==> src/rtl/cache_controller.sv <==
// cache_controller: per-CPU 4-line direct-mapped MSI cache with a
// single-outstanding fill/writeback handshake and bus snoop servicing.
//
// state    | meaning
// ---------+-----------------------------------------------------------
// IDLE     | waiting for a CPU request; snoops serviced here first
// LOOKUP   | compare captured tag against the indexed line
// WB       | writing the modified victim back to memory
// FILL     | reading the requested line from memory
// DONE     | one-cycle done pulse on result[30] / hit
// WAIT_REL | waiting for the CPU to drop both strobes; snoops serviced
module cache_controller #(
    parameter int LINES = 4
) (
    input  logic        clock,
    input  logic        reset,
    input  logic        writeIn,
    input  logic        readIn,
    input  logic [11:0] tagIn,
    input  logic [15:0] dataIn,
    output logic [30:0] result,
    output logic        hit,
    output logic        memReq,
    output logic        memWe,
    output logic [11:0] memTag,
    output logic [15:0] memWdata,
    input  logic        memAck,
    input  logic [15:0] memRdata,
    output logic        busInv,
    output logic [11:0] busTag,
    input  logic        snoopValid,
    input  logic        snoopWrite,
    input  logic [11:0] snoopTag,
    output logic        snoopBusy,
    output logic        snoopFlush,
    output logic [15:0] flushData
);

    localparam logic [1:0] MSI_I = 2'b00;
    localparam logic [1:0] MSI_S = 2'b01;
    localparam logic [1:0] MSI_M = 2'b10;

    typedef enum logic [2:0] {IDLE, LOOKUP, WB, FILL, DONE, WAIT_REL} fsm_t;

    fsm_t state, state_nxt;

    logic [1:0]  line_msi  [LINES];
    logic [11:0] line_tag  [LINES];
    logic [15:0] line_data [LINES];

    logic        req_write;
    logic [11:0] req_tag;
    logic [15:0] req_data;
    logic [29:0] res_q;
    logic        hit_q;

    logic [1:0]  idx;
    logic [1:0]  cur_msi;
    logic [11:0] cur_tag;
    logic [15:0] cur_data;
    logic        is_hit;
    logic        cpu_req;
    logic        ack_ok;

    logic [1:0]  sidx;
    logic        snoop_take;
    logic        snoop_hit;

    logic        capture;
    logic        line_we;
    logic [1:0]  line_msi_new;
    logic [15:0] line_data_new;
    logic        victim_inv;
    logic        res_load;
    logic [1:0]  res_msi;
    logic [15:0] res_data;
    logic        res_hit;
    logic        inv_set;
    logic        mem_load;
    logic        mem_we_new;
    logic [11:0] mem_tag_new;
    logic [15:0] mem_wdata_new;
    logic        mem_drop;

    assign idx        = req_tag[1:0];
    assign cur_msi    = line_msi[idx];
    assign cur_tag    = line_tag[idx];
    assign cur_data   = line_data[idx];
    assign is_hit     = (cur_msi != MSI_I) && (cur_tag == req_tag);
    assign cpu_req    = writeIn | readIn;
    // a stray ack with no request outstanding is meaningless
    assign ack_ok     = memReq & memAck;

    assign snoopBusy  = !((state == IDLE) || (state == WAIT_REL));
    assign sidx       = snoopTag[1:0];
    assign snoop_take = snoopValid & !snoopBusy;
    assign snoop_hit  = (line_msi[sidx] != MSI_I) && (line_tag[sidx] == snoopTag);

    assign result     = {(state == DONE), res_q};
    assign hit        = (state == DONE) & hit_q;

    // state register
    always_ff @(posedge clock) begin
        if (reset) begin
            state <= IDLE;
        end else begin
            state <= state_nxt;
        end
    end

    // next-state decode
    always_comb begin
        state_nxt = state;
        case (state)
            IDLE:     if (cpu_req && !snoop_take) state_nxt = LOOKUP;
            LOOKUP: begin
                if (is_hit)                state_nxt = DONE;
                else if (cur_msi == MSI_M) state_nxt = WB;
                else if (req_write)        state_nxt = DONE;
                else                       state_nxt = FILL;
            end
            WB:       if (ack_ok) state_nxt = req_write ? DONE : FILL;
            FILL:     if (ack_ok) state_nxt = DONE;
            DONE:     state_nxt = WAIT_REL;
            WAIT_REL: if (!cpu_req) state_nxt = IDLE;
            default:  state_nxt = IDLE;
        endcase
    end

    // per-state datapath controls for the registered outputs and line array
    always_comb begin
        capture       = 1'b0;
        line_we       = 1'b0;
        line_msi_new  = MSI_I;
        line_data_new = req_data;
        victim_inv    = 1'b0;
        res_load      = 1'b0;
        res_msi       = MSI_I;
        res_data      = req_data;
        res_hit       = 1'b0;
        inv_set       = 1'b0;
        mem_load      = 1'b0;
        mem_we_new    = 1'b0;
        mem_tag_new   = req_tag;
        mem_wdata_new = memWdata;
        mem_drop      = 1'b0;
        case (state)
            IDLE: capture = cpu_req && !snoop_take;
            LOOKUP: begin
                if (is_hit) begin
                    res_load = 1'b1;
                    res_hit  = 1'b1;
                    if (req_write) begin
                        line_we      = 1'b1;
                        line_msi_new = MSI_M;
                        res_msi      = MSI_M;
                        inv_set      = (cur_msi == MSI_S);
                    end else begin
                        res_msi  = cur_msi;
                        res_data = cur_data;
                    end
                end else if (cur_msi == MSI_M) begin
                    mem_load      = 1'b1;
                    mem_we_new    = 1'b1;
                    mem_tag_new   = cur_tag;
                    mem_wdata_new = cur_data;
                end else if (req_write) begin
                    line_we      = 1'b1;
                    line_msi_new = MSI_M;
                    res_load     = 1'b1;
                    res_msi      = MSI_M;
                    inv_set      = 1'b1;
                end else begin
                    mem_load = 1'b1;
                end
            end
            WB: begin
                if (ack_ok) begin
                    mem_drop = 1'b1;
                    if (req_write) begin
                        line_we      = 1'b1;
                        line_msi_new = MSI_M;
                        res_load     = 1'b1;
                        res_msi      = MSI_M;
                        inv_set      = 1'b1;
                    end else begin
                        victim_inv = 1'b1;
                    end
                end
            end
            FILL: begin
                // first FILL cycle after a writeback has memReq low; raise it here
                if (!memReq) begin
                    mem_load = 1'b1;
                end else if (memAck) begin
                    mem_drop      = 1'b1;
                    line_we       = 1'b1;
                    line_msi_new  = MSI_S;
                    line_data_new = memRdata;
                    res_load      = 1'b1;
                    res_msi       = MSI_S;
                    res_data      = memRdata;
                end
            end
            default: ;
        endcase
    end

    // line array, request capture, registered outputs and snoop actions
    always_ff @(posedge clock) begin
        if (reset) begin
            for (int i = 0; i < LINES; i++) begin
                line_msi[i]  <= MSI_I;
                line_tag[i]  <= '0;
                line_data[i] <= '0;
            end
            req_write  <= 1'b0;
            req_tag    <= '0;
            req_data   <= '0;
            res_q      <= '0;
            hit_q      <= 1'b0;
            memReq     <= 1'b0;
            memWe      <= 1'b0;
            memTag     <= '0;
            memWdata   <= '0;
            busInv     <= 1'b0;
            busTag     <= '0;
            snoopFlush <= 1'b0;
            flushData  <= '0;
        end else begin
            busInv     <= inv_set;
            snoopFlush <= 1'b0;
            if (inv_set) busTag <= req_tag;
            if (capture) begin
                req_write <= writeIn;
                req_tag   <= tagIn;
                req_data  <= dataIn;
            end
            if (victim_inv) line_msi[idx] <= MSI_I;
            if (line_we) begin
                line_msi[idx]  <= line_msi_new;
                line_tag[idx]  <= req_tag;
                line_data[idx] <= line_data_new;
            end
            if (res_load) begin
                res_q <= {res_msi, req_tag, res_data};
                hit_q <= res_hit;
            end
            if (mem_load) begin
                memReq   <= 1'b1;
                memWe    <= mem_we_new;
                memTag   <= mem_tag_new;
                memWdata <= mem_wdata_new;
            end else if (mem_drop) begin
                memReq <= 1'b0;
            end
            // snoops only run when the FSM is not touching the array
            if (snoop_take && snoop_hit) begin
                if (snoopWrite) begin
                    line_msi[sidx] <= MSI_I;
                end else if (line_msi[sidx] == MSI_M) begin
                    line_msi[sidx] <= MSI_S;
                end
                if (line_msi[sidx] == MSI_M) begin
                    snoopFlush <= 1'b1;
                    flushData  <= line_data[sidx];
                end
            end
        end
    end

endmodule

==> config.mk <==
export PLATFORM = asap7
export DESIGN_NAME = cache_controller
export DESIGN_NICKNAME = d
export VERILOG_FILES = /design/src/rtl/cache_controller.sv
export SDC_FILE = /design/constraint.sdc
export NUM_CORES = 1
export LEC_CHECK = 0
export BUFFER_PORTS_ARGS = -buffer_cell BUFx2_ASAP7_75t_R
export CAP_MARGIN = 20
export CORE_AREA = 1 1 23.3 18
export CORNER = TC
export CTS_CLUSTER_DIAMETER = 40
export CTS_CLUSTER_SIZE = 25
export DETAILED_ROUTE_END_ITERATION = 8
export DIE_AREA = 0 0 24.3 19
export PLACE_DENSITY = 0.76
export SKIP_CTS_REPAIR_TIMING = 1
export SKIP_LAST_GASP = 1
export SYNTH_ARGS = -nofsm -noshare
export SYNTH_HDL_FRONTEND = slang
export SYNTH_SLANG_ARGS = --single-unit
==> constraint.sdc <==
# times in ps, capacitances in fF
create_clock -name clock -period 595 [get_ports clock]
set_input_delay 0 -clock clock [delete_from_list [all_inputs] [get_ports clock]]
set_output_delay 0 -clock clock [all_outputs]
set_load 2 [all_outputs]
==> impl_metrics.ini, run 1 <==
[layout]
drive_gt1_frac = 0.378
stdcell_count = 1957
antennaDiodeCount = 0
syn_to_final_growth_pct = 10.3
nNetsFinal = 1894

[status]
violations = negative hold slack
status = complete, but fails checks

[synthesis]
synth-xor-area-share = 0.00870
avgSynthCellArea_um2 = 0.124
synth_adder_area_share = 0
synth_area_leader_cell = DFFHQNx1
synth_top_area_frac = 0.352
synth_area_leaders = DFFHQNx1 (35%), OA211x2 (11%), NAND2x1 (6.9%), AO21x1 (5.7%), OAI21x1 (4.5%)
synth_compound_area_frac = 0.322
syn_inst = 1634
synth_nets = 1697
ys_seq_area_frac = 0.352
synth-seq-cells = 245
synth-simple-area-share = 0.216
synthesis.area_um2 = 203
synth_comb_area_leader = compound AO/OA/AOI/OAI gates
synth.distinct_cells = 43
yosysWarnings = 1

[floorplan]
initial_core_util = 0.544
die-area_um2 = 462
coreArea_um2 = 372
fp-row-count = 62
die_w_um = 24.3
io_pins = 156
die_h_um = 19

[clock_network]
htreeDepth = 1
clock_path_buffers = 3
clk_pin_slew_ps = 23
clock_latency_ps = 82
cts_tree = done
cts_buffers = 13
cts.sinks = 245
root_buffer = BUFx8

[worst_hold_path]
holdCritPathClass = in2reg
worstHoldStart = reset

[placement]
port_buffers = 155
gp_congestion = 0.596
hpwlAfterDp_um = 3400
placed_cells = 1799

[routing]
routed_via_density = 8.26
wl_um = 5080
remaining_drc_errors = 0
wl_per_cell_um = 2.59
ant_nets = 0
vias = 16200
first_pass_iters = 4
drt_iter0_drc = 486

[global_route]
grt_pass1_wl_um = 7290
grt.total_usage = 0.123
grtUsagem4 = 0.0345
grtUsagem3 = 0.221
busiest_layer = M2
globalRoute.totalOverflow = 0
grt_pass1_vias = 13200
grt_use_m2 = 0.329
grt_max_degree = 95

[timing]
finalCritPeriodShare = 0.926
worstMarginPinSlew_ps = 231
rsz0062_at_grt = false
finClkSkew_ps = 9.14
holdWs_ps = -1.75
fin_crit_ps = 551
hold_viol = 8
slew_headroom = 0.277
finalSetupViolCount = 0
setup-tns-final_ps = 0
drv_slew = 0
fmax_mhz = 1820

[power_and_ir_drop]
leakage_nw = 218
powerDensity_nw_per_um2 = 6630
vdd_drop_max_uv = 3520

[setup_path]
cp-start-kind = register
cp-end-kind = register
arrival_ps = 620
required_ps = 665
crit_type = reg2reg
crit_fanout = 29

[run]
drv_cap = 0
[flip-flops by register name, summed over array words and instances, names as in the netlist, named ones only]
signal and flops:
hit_q 1, busInv 1, req_write 1, busTag 12, res_q 30, line_msi 8, line_data 64, memWdata 16
memReq 1, line_tag 48, state 3, req_data 16, memTag 12, req_tag 12, memWe 1, flushData 16
snoopFlush 1
[synthesized netlist by cell type, drive strengths merged]
| cell | count |
|---|---|
| AND2 | 36 |
| AND3 | 45 |
| AND4 | 4 |
| AND5 | 4 |
| AO21 | 134 |
| AO211 | 9 |
| AO22 | 3 |
| AO221 | 5 |
| AO222 | 1 |
| AO31 | 2 |
| AOI21 | 23 |
| AOI211 | 24 |
| AOI22 | 4 |
| AOI221 | 21 |
| BUF | 141 |
| DFFHQN | 245 |
| INV | 204 |
| NAND2 | 161 |
| NAND3 | 14 |
| NOR2 | 66 |
| NOR3 | 2 |
| OA21 | 65 |
| OA211 | 186 |
| OA22 | 1 |
| OA221 | 1 |
| OAI21 | 79 |
| OR2 | 31 |
| OR3 | 93 |
| OR4 | 16 |
| OR5 | 3 |
| XNOR2 | 10 |
| XOR2 | 1 |
[worst paths after layout]
| path | cells past startpoint | to | slack (ps) |
|---|---|---|---|
| worst max-delay path | 10 | line_data[1][13] | 44 |
| worst min-delay path | 3 | state[0] | -2 |
| worst max register to register | 10 | line_data[1][13] | 44 |
| worst min register to register | 1 | line_data[3][7] | 58 |
[cells in the final DEF, fill, tap and decap left out, drive strengths merged, types with 2 or more instances in the layout]
master	Yosys	layout
AND3	45	45
BUF	141	340
AOI211	24	24
AOI22	4	4
NOR3	2	2
AND2	36	36
DFFHQN	245	245
OA211	186	186
AO31	2	2
OR5	3	3
NAND2	161	161
OA21	65	65
AOI21	23	23
OR3	93	93
AO21	134	134
INV	204	204
NOR2	66	66
XNOR2	10	10
AO22	3	3
AO211	9	9
OR2	31	31
AND4	4	4
AOI221	21	21
AND5	4	4
AO221	5	5
NAND3	14	14
OAI21	79	79
OR4	16	16
[worst max-delay path: stages (launching register included)]
cell and delay [ps]:
DFFHQNx3 104, BUFx6f 46, NAND2x1 13, OA211x2 41, OR3x1 34, AOI22x1 18, AND5x2 56, AO222x2 57
AND3x1 72, BUFx3 60, AOI21x1 19
[routing by layer]
metal | vias up | wire (um) | part of all wire
M6 | 0 | 5 | 0.00098
M5 | 2 | 143 | 0.028
M7 | - | 0 | 0
M3 | 1366 | 2220 | 0.44
M4 | 147 | 765 | 0.15
M1 | 6009 | - | -
M2 | 8641 | 1950 | 0.38
[area by class of cell]
type                    count  area [um2]
clock buffers              17        4.39
fillers                  1842         149
inverters                 204        8.97
multi-input cells        1044         111
flip-flops and latches    245        71.5
well taps                 124        3.62
repair buffers            323        24.3
[metrics by stage]
step	hold WS [ps]	worst slack (ps)	cell area, um2	power [mW]	util
after global routing	-0.0925	39.7	224	1.52	0.600
after detailed placement	35.8	70.2	209	1.14	0.561
after floorplan	17.9	173	203	1.07	-
after global placement	35.7	75.6	209	1.14	0.561
after CTS	-52.6	59.7	213	1.45	0.573
final	-1.75	44.2	224	1.48	0.600
[cell families after synthesis]
family	Yosys count
xor gates and xnor gates	11
AOI/OAI and AO/OA	558
buffers and inverters	345
DFF	245
and+or+nand+nor	475
[report_power, final]
group          switching [mW]  total (mW)  internal (mW)
Clock                   0.161       0.316          0.155
Combinational           0.306       0.537          0.231
Sequential             0.0610       0.629          0.568
Total                   0.528        1.48          0.954
Note: power is estimated with default switching activity, not from simulation.
==> run 2, diff against run 1 <==
Settings changed: CORE_AREA 1 1 23.3 18 to 1 1 24.4 18.8, DIE_AREA 0 0 24.3 19 to 0 0 25.4 19.8, PLACE_DENSITY 0.76 to 0.7.
==> run 2 against run 1 <==
Net effect:
- the run now ends clean
- critical endpoint unchanged
- via count fell by 0.15%
- sequential power about the same
- power is essentially flat
- register-to-register slack worse by 10 ps
- largest cell class unchanged
- largest power group unchanged
- maximum frequency decreased by 1.8%
- critical path type unchanged
==> impl_metrics.ini, run 2 (synthesized netlist as in run 1, its figures left out) <==
[run]
drv_cap = 0

[placement]
hpwlAfterDp_um = 3490
port_buffers = 155
gp_congestion = 0.579
placed_cells = 1805

[timing]
setup-tns-final_ps = 0
fmax_mhz = 1780
finClkSkew_ps = 9.04
worstMarginPinSlew_ps = 239
hold_viol = 0
fin_crit_ps = 561
drv_slew = 0
slew_headroom = 0.253
finalSetupViolCount = 0
rsz0062_at_grt = false
finalCritPeriodShare = 0.942

[power_and_ir_drop]
leakage_nw = 218
vdd_drop_max_uv = 2770
powerDensity_nw_per_um2 = 6610

[setup_path]
crit_fanout = 94
cp-start-kind = register
arrival_ps = 630
cp-end-kind = register
crit_type = reg2reg
required_ps = 664

[clock_network]
clock_path_buffers = 3
root_buffer = BUFx8
cts_buffers = 13
cts.sinks = 245
clk_pin_slew_ps = 22
cts_tree = done
htreeDepth = 1
clock_latency_ps = 83

[floorplan]
io_pins = 156
die_h_um = 19.8
fp-row-count = 65
die-area_um2 = 503
initial_core_util = 0.495
coreArea_um2 = 409
die_w_um = 25.4

[global_route]
grt_pass1_wl_um = 7510
grt.total_usage = 0.118
globalRoute.totalOverflow = 0
grt_max_degree = 110
grt_pass1_vias = 13300

[routing]
wirelength_m2_um = 2030
wl_m4_um = 747
ant_nets = 0
wl_m3_um = 2300
wl_per_cell_um = 2.66
top_layer_used = M5
first_pass_iters = 4
remaining_drc_errors = 0
drt_iter0_drc = 437
routed_via_density = 8.20
vias = 16100
wl_um = 5230

[layout]
final_cell_mix = BUFx2 (304), DFFHQNx1 (244), INVx1 (202)
stdcell_count = 1969
regMostFlops = line_data
drive_gt1_frac = 0.380
nNetsFinal = 1900
final_util = 0.548
reg_top3 = line_data x64, line_tag x48, res_q x30
largest_reg_flops = 64
final_common_cell = BUFx2
syn_to_final_growth_pct = 10.6
antennaDiodeCount = 0

[status]
status = finished clean

[worst_hold_path]
holdCritPathClass = in2reg
run 2: stage by stage:
stage | area, um2 | power, mW | setup WS, ps | hold slack, ps
after global routing | 224 | 1.52 | 24.6 | 0.709
after CTS | 213 | 1.45 | 61.4 | -54.3
final | 224 | 1.48 | 34.3 | 0.129
after global placement | 209 | 1.14 | 77.3 | 35.7
after floorplan | 203 | 1.07 | 173 | 17.9
after detailed placement | 209 | 1.15 | 69.1 | 35.9
run 2: area by class of cell:
type	instances	area (um2)
inverters	204	8.97
fillers	2059	185
multi-input cells	1044	111
well taps	130	3.79
clock buffers	17	4.39
repair buffers	329	24.7
flip-flops and latches	245	71.5
run 2: power by group:
group | total [mW] | leakage [nW] | switching, mW | internal [mW]
Clock | 0.317 | 6.75 | 0.162 | 0.155
Sequential | 0.626 | 53.9 | 0.0583 | 0.568
Combinational | 0.539 | 157 | 0.308 | 0.231
Total | 1.48 | 218 | 0.528 | 0.954
run 2: critical path, stage by stage, from the launching register on:
cell      delay (ps)
DFFHQNx3          86
BUFx10            44
OA211x2           67
AO21x1            37
AND2x2            30
INVx1             18
AO222x2           58
AND3x1            71
BUFx3             60
AOI21x1           19
run 2: layer usage:
metal | global-route usage | vias up
M1 | - | 6021
M2 | 0.306 | 8787
M3 | 0.210 | 1184
M4 | 0.0400 | 149
M5 | 0.0192 | 0
M6 | 0 | 0
M7 | 0 | -
run 2: path summary, 6_finish.rpt:
kind | depth (start not counted) | slack [ps] | startpoint | endpoint
max | 9 | 34 | register | line_data[1][13]
min | 5 | 0.1 | tagIn[10] | req_tag[10]
min reg2reg | 1 | 59 | line_data[3][8] | line_data[3][8]
max reg2reg | 9 | 34 | register | line_data[1][13]
==> run 3, diff against run 2 <==
Settings changed: ABC_AREA from default to 1, CORE_AREA 1 1 24.4 18.8 to 1 1 25.1 19.3, DIE_AREA 0 0 25.4 19.8 to 0 0 26.1 20.3, SKIP_LAST_GASP 1 to default.
==> run 3 against run 2 <==
Net effect:
- routed wire length up 6.8%
- clock-buffer cell count rose by 4
- via count grew 5.0%
- utilization is 0.15 points higher
- first-iteration DRC count is 18% lower
- maximum frequency grew 6.4%
- sequential power up 11%
- setup slack improved by 34 ps
- non-clock buffer count rose by 10
- critical path depth rose by 4
- global-route usage rose by 0.29 points
- largest cell class unchanged
- highest routed layer unchanged
==> impl_metrics.ini, run 3 <==
[layout]
final_cell_mix = BUFx2 (304), INVx1 (289), DFFHQNx1 (243)
syn_to_final_growth_pct = 10.9
drive_gt1_frac = 0.303
antennaDiodeCount = 0
largest_reg_flops = 64
stdcell_count = 2170
fin_area_um2 = 239
final_common_cell = BUFx2
regMostFlops = line_data
reg_top3 = line_data x64, line_tag x48, res_q x30
n_fill_cell = 2304
nNetsFinal = 2093

[synthesis]
synth_nets = 1869
synth.most_common_cell = INVx1
synth.distinct_cells = 38
synth_ff_type = DFFHQNx1
synthesis.area_um2 = 215
yosysWarnings = 1
synth_area_leader_cell = DFFHQNx1
synthArstFlopShare = 0
avgSynthCellArea_um2 = 0.119
syn_inst = 1806
synth_area_leaders = DFFHQNx1 (33%), OA21x2 (8.1%), NAND2x1 (7.8%), INVx1 (5.9%), OAI22x1 (5.5%)
synth_common_cells = INVx1 (291), DFFHQNx1 (245), NAND2x1 (191)
synth-seq-cells = 245
synth_top_area_frac = 0.332
ys_seq_area_frac = 0.332

[timing]
drv_slew = 0
finalSetupViolCount = 0
hold_viol = 0
fin_crit_ps = 527
worstMarginPinSlew_ps = 250
slew_headroom = 0.220
setup-tns-final_ps = 0
fmax_mhz = 1900
rsz0062_at_grt = false
finalCritPeriodShare = 0.886
finClkSkew_ps = 9.15

[global_route]
grt.total_usage = 0.121
grt_max_degree = 56
grt_pass1_wl_um = 8050
globalRoute.totalOverflow = 0
grt_pass1_vias = 14100

[routing]
wl_um = 5590
ant_nets = 0
routed_via_density = 7.81
vias = 16900
first_pass_iters = 4
wl_per_cell_um = 2.58
remaining_drc_errors = 0
drt_iter0_drc = 357

[placement]
place_area_um2 = 224
port_buffers = 155
gp_congestion = 0.609
hpwlAfterDp_um = 3950
placed_cells = 2007

[clock_network]
cts_buffers = 13
clk_pin_slew_ps = 22
htreeDepth = 1
cts.sinks = 245
root_buffer = BUFx8
clock_latency_ps = 84
cts_tree = done
clock_path_buffers = 3

[power_and_ir_drop]
switchingPower_mw = 0.812
powerDensity_nw_per_um2 = 8240
swShare = 0.413
combinationalPowerShare = 0.479
vdd_drop_max_uv = 4220
pwr-share-clk = 0.166
internal-power_mw = 1.16
leakage_nw = 221
seq_power_share = 0.354

[status]
status = finished clean

[setup_path]
cp-end-kind = register
arrival_ps = 586
r2r_cells = 13
r2r_setup_slack_ps = 68
crit_type = reg2reg
required_ps = 654
reg2reg_to = line_data[2][12]
crit_fanout = 43
crit_end = line_data[2][12]
cp-start-kind = register

[run]
drv_cap = 0

[floorplan]
die-area_um2 = 530
die_h_um = 20.3
initial_core_util = 0.495
die_w_um = 26.1
coreArea_um2 = 435
io_pins = 156
fp-row-count = 67

[worst_hold_path]
holdCritPathClass = in2reg
hold_depth = 5
-- run 3: cell type report --
class                           instances  area (um2)  share of cell area
Clock buffer                           21        4.68              0.0196
Sequential cell                       245        71.5               0.300
Timing Repair Buffer                  339        26.1               0.109
Multi-Input combinational cell       1136         119               0.501
Inverter                              295        13.0              0.0547
Tap cell                              134        3.91              0.0164
-- run 3: kinds of logic after synthesis --
kind of cell	Yosys count	share of synthesized area
xor+xnor	7	0.00535
simple gates	472	0.207
flops	245	0.332
compound gates	657	0.343
buf+inv	425	0.113
-- run 3: per-layer routing --
metal | routed length (um) | track usage
M7 | 0 | 0
M5 | 122 | 0.0171
M3 | 2300 | 0.202
M4 | 808 | 0.0448
M2 | 2360 | 0.329
M6 | 0 | 0
-- run 3: power by group through the flow --
stage | combinational, mW | sequential, mW | clock, mW
after floorplan | 0.800 | 0.676 | 0
final | 0.943 | 0.697 | 0.328
after global placement | 0.889 | 0.715 | 0
after global routing | 0.982 | 0.699 | 0.341
after detailed placement | 0.896 | 0.714 | 0
after CTS | 0.898 | 0.696 | 0.330
-- run 3: how the worst min path moves through the flow --
stage                start              end  slack [ps]
6_report       memRdata[9]  line_data[3][9]           3
5_1_grt        memRdata[4]  line_data[3][4]         0.3
4_1_cts           tagIn[2]       req_tag[2]         -63
3_5_place_dp    dataIn[12]     req_data[12]          28
3_3_place_gp    dataIn[12]     req_data[12]          27
2_1_floorplan    dataIn[0]      req_data[0]          11
-- run 3: through the flow --
| stage | power, mW | hold slack [ps] | setup WS [ps] | util |
|---|---|---|---|---|
| after floorplan | 1.48 | 10.8 | 150 | - |
| after global placement | 1.60 | 27.4 | 99.4 | 0.514 |
| after detailed placement | 1.61 | 27.6 | 95.3 | 0.514 |
| after CTS | 1.92 | -63.4 | 85.9 | 0.525 |
| after global routing | 2.02 | 0.272 | 53.5 | 0.549 |
| final | 1.97 | 3.11 | 68.1 | 0.549 |
-- run 3: worst max-delay path, cell delays in order (launching register included) --
cell and delay (ps):
DFFHQNx2 70, INVx4 56, OAI21x1 29, NOR2x1 22
NOR2x2 20, XOR2x2 38, NAND2x1 11, NOR3x1 14
AOI21x1 16, OAI21x1 31, NAND2x1 25, OR3x1 46
BUFx3 65, OAI22x1 32
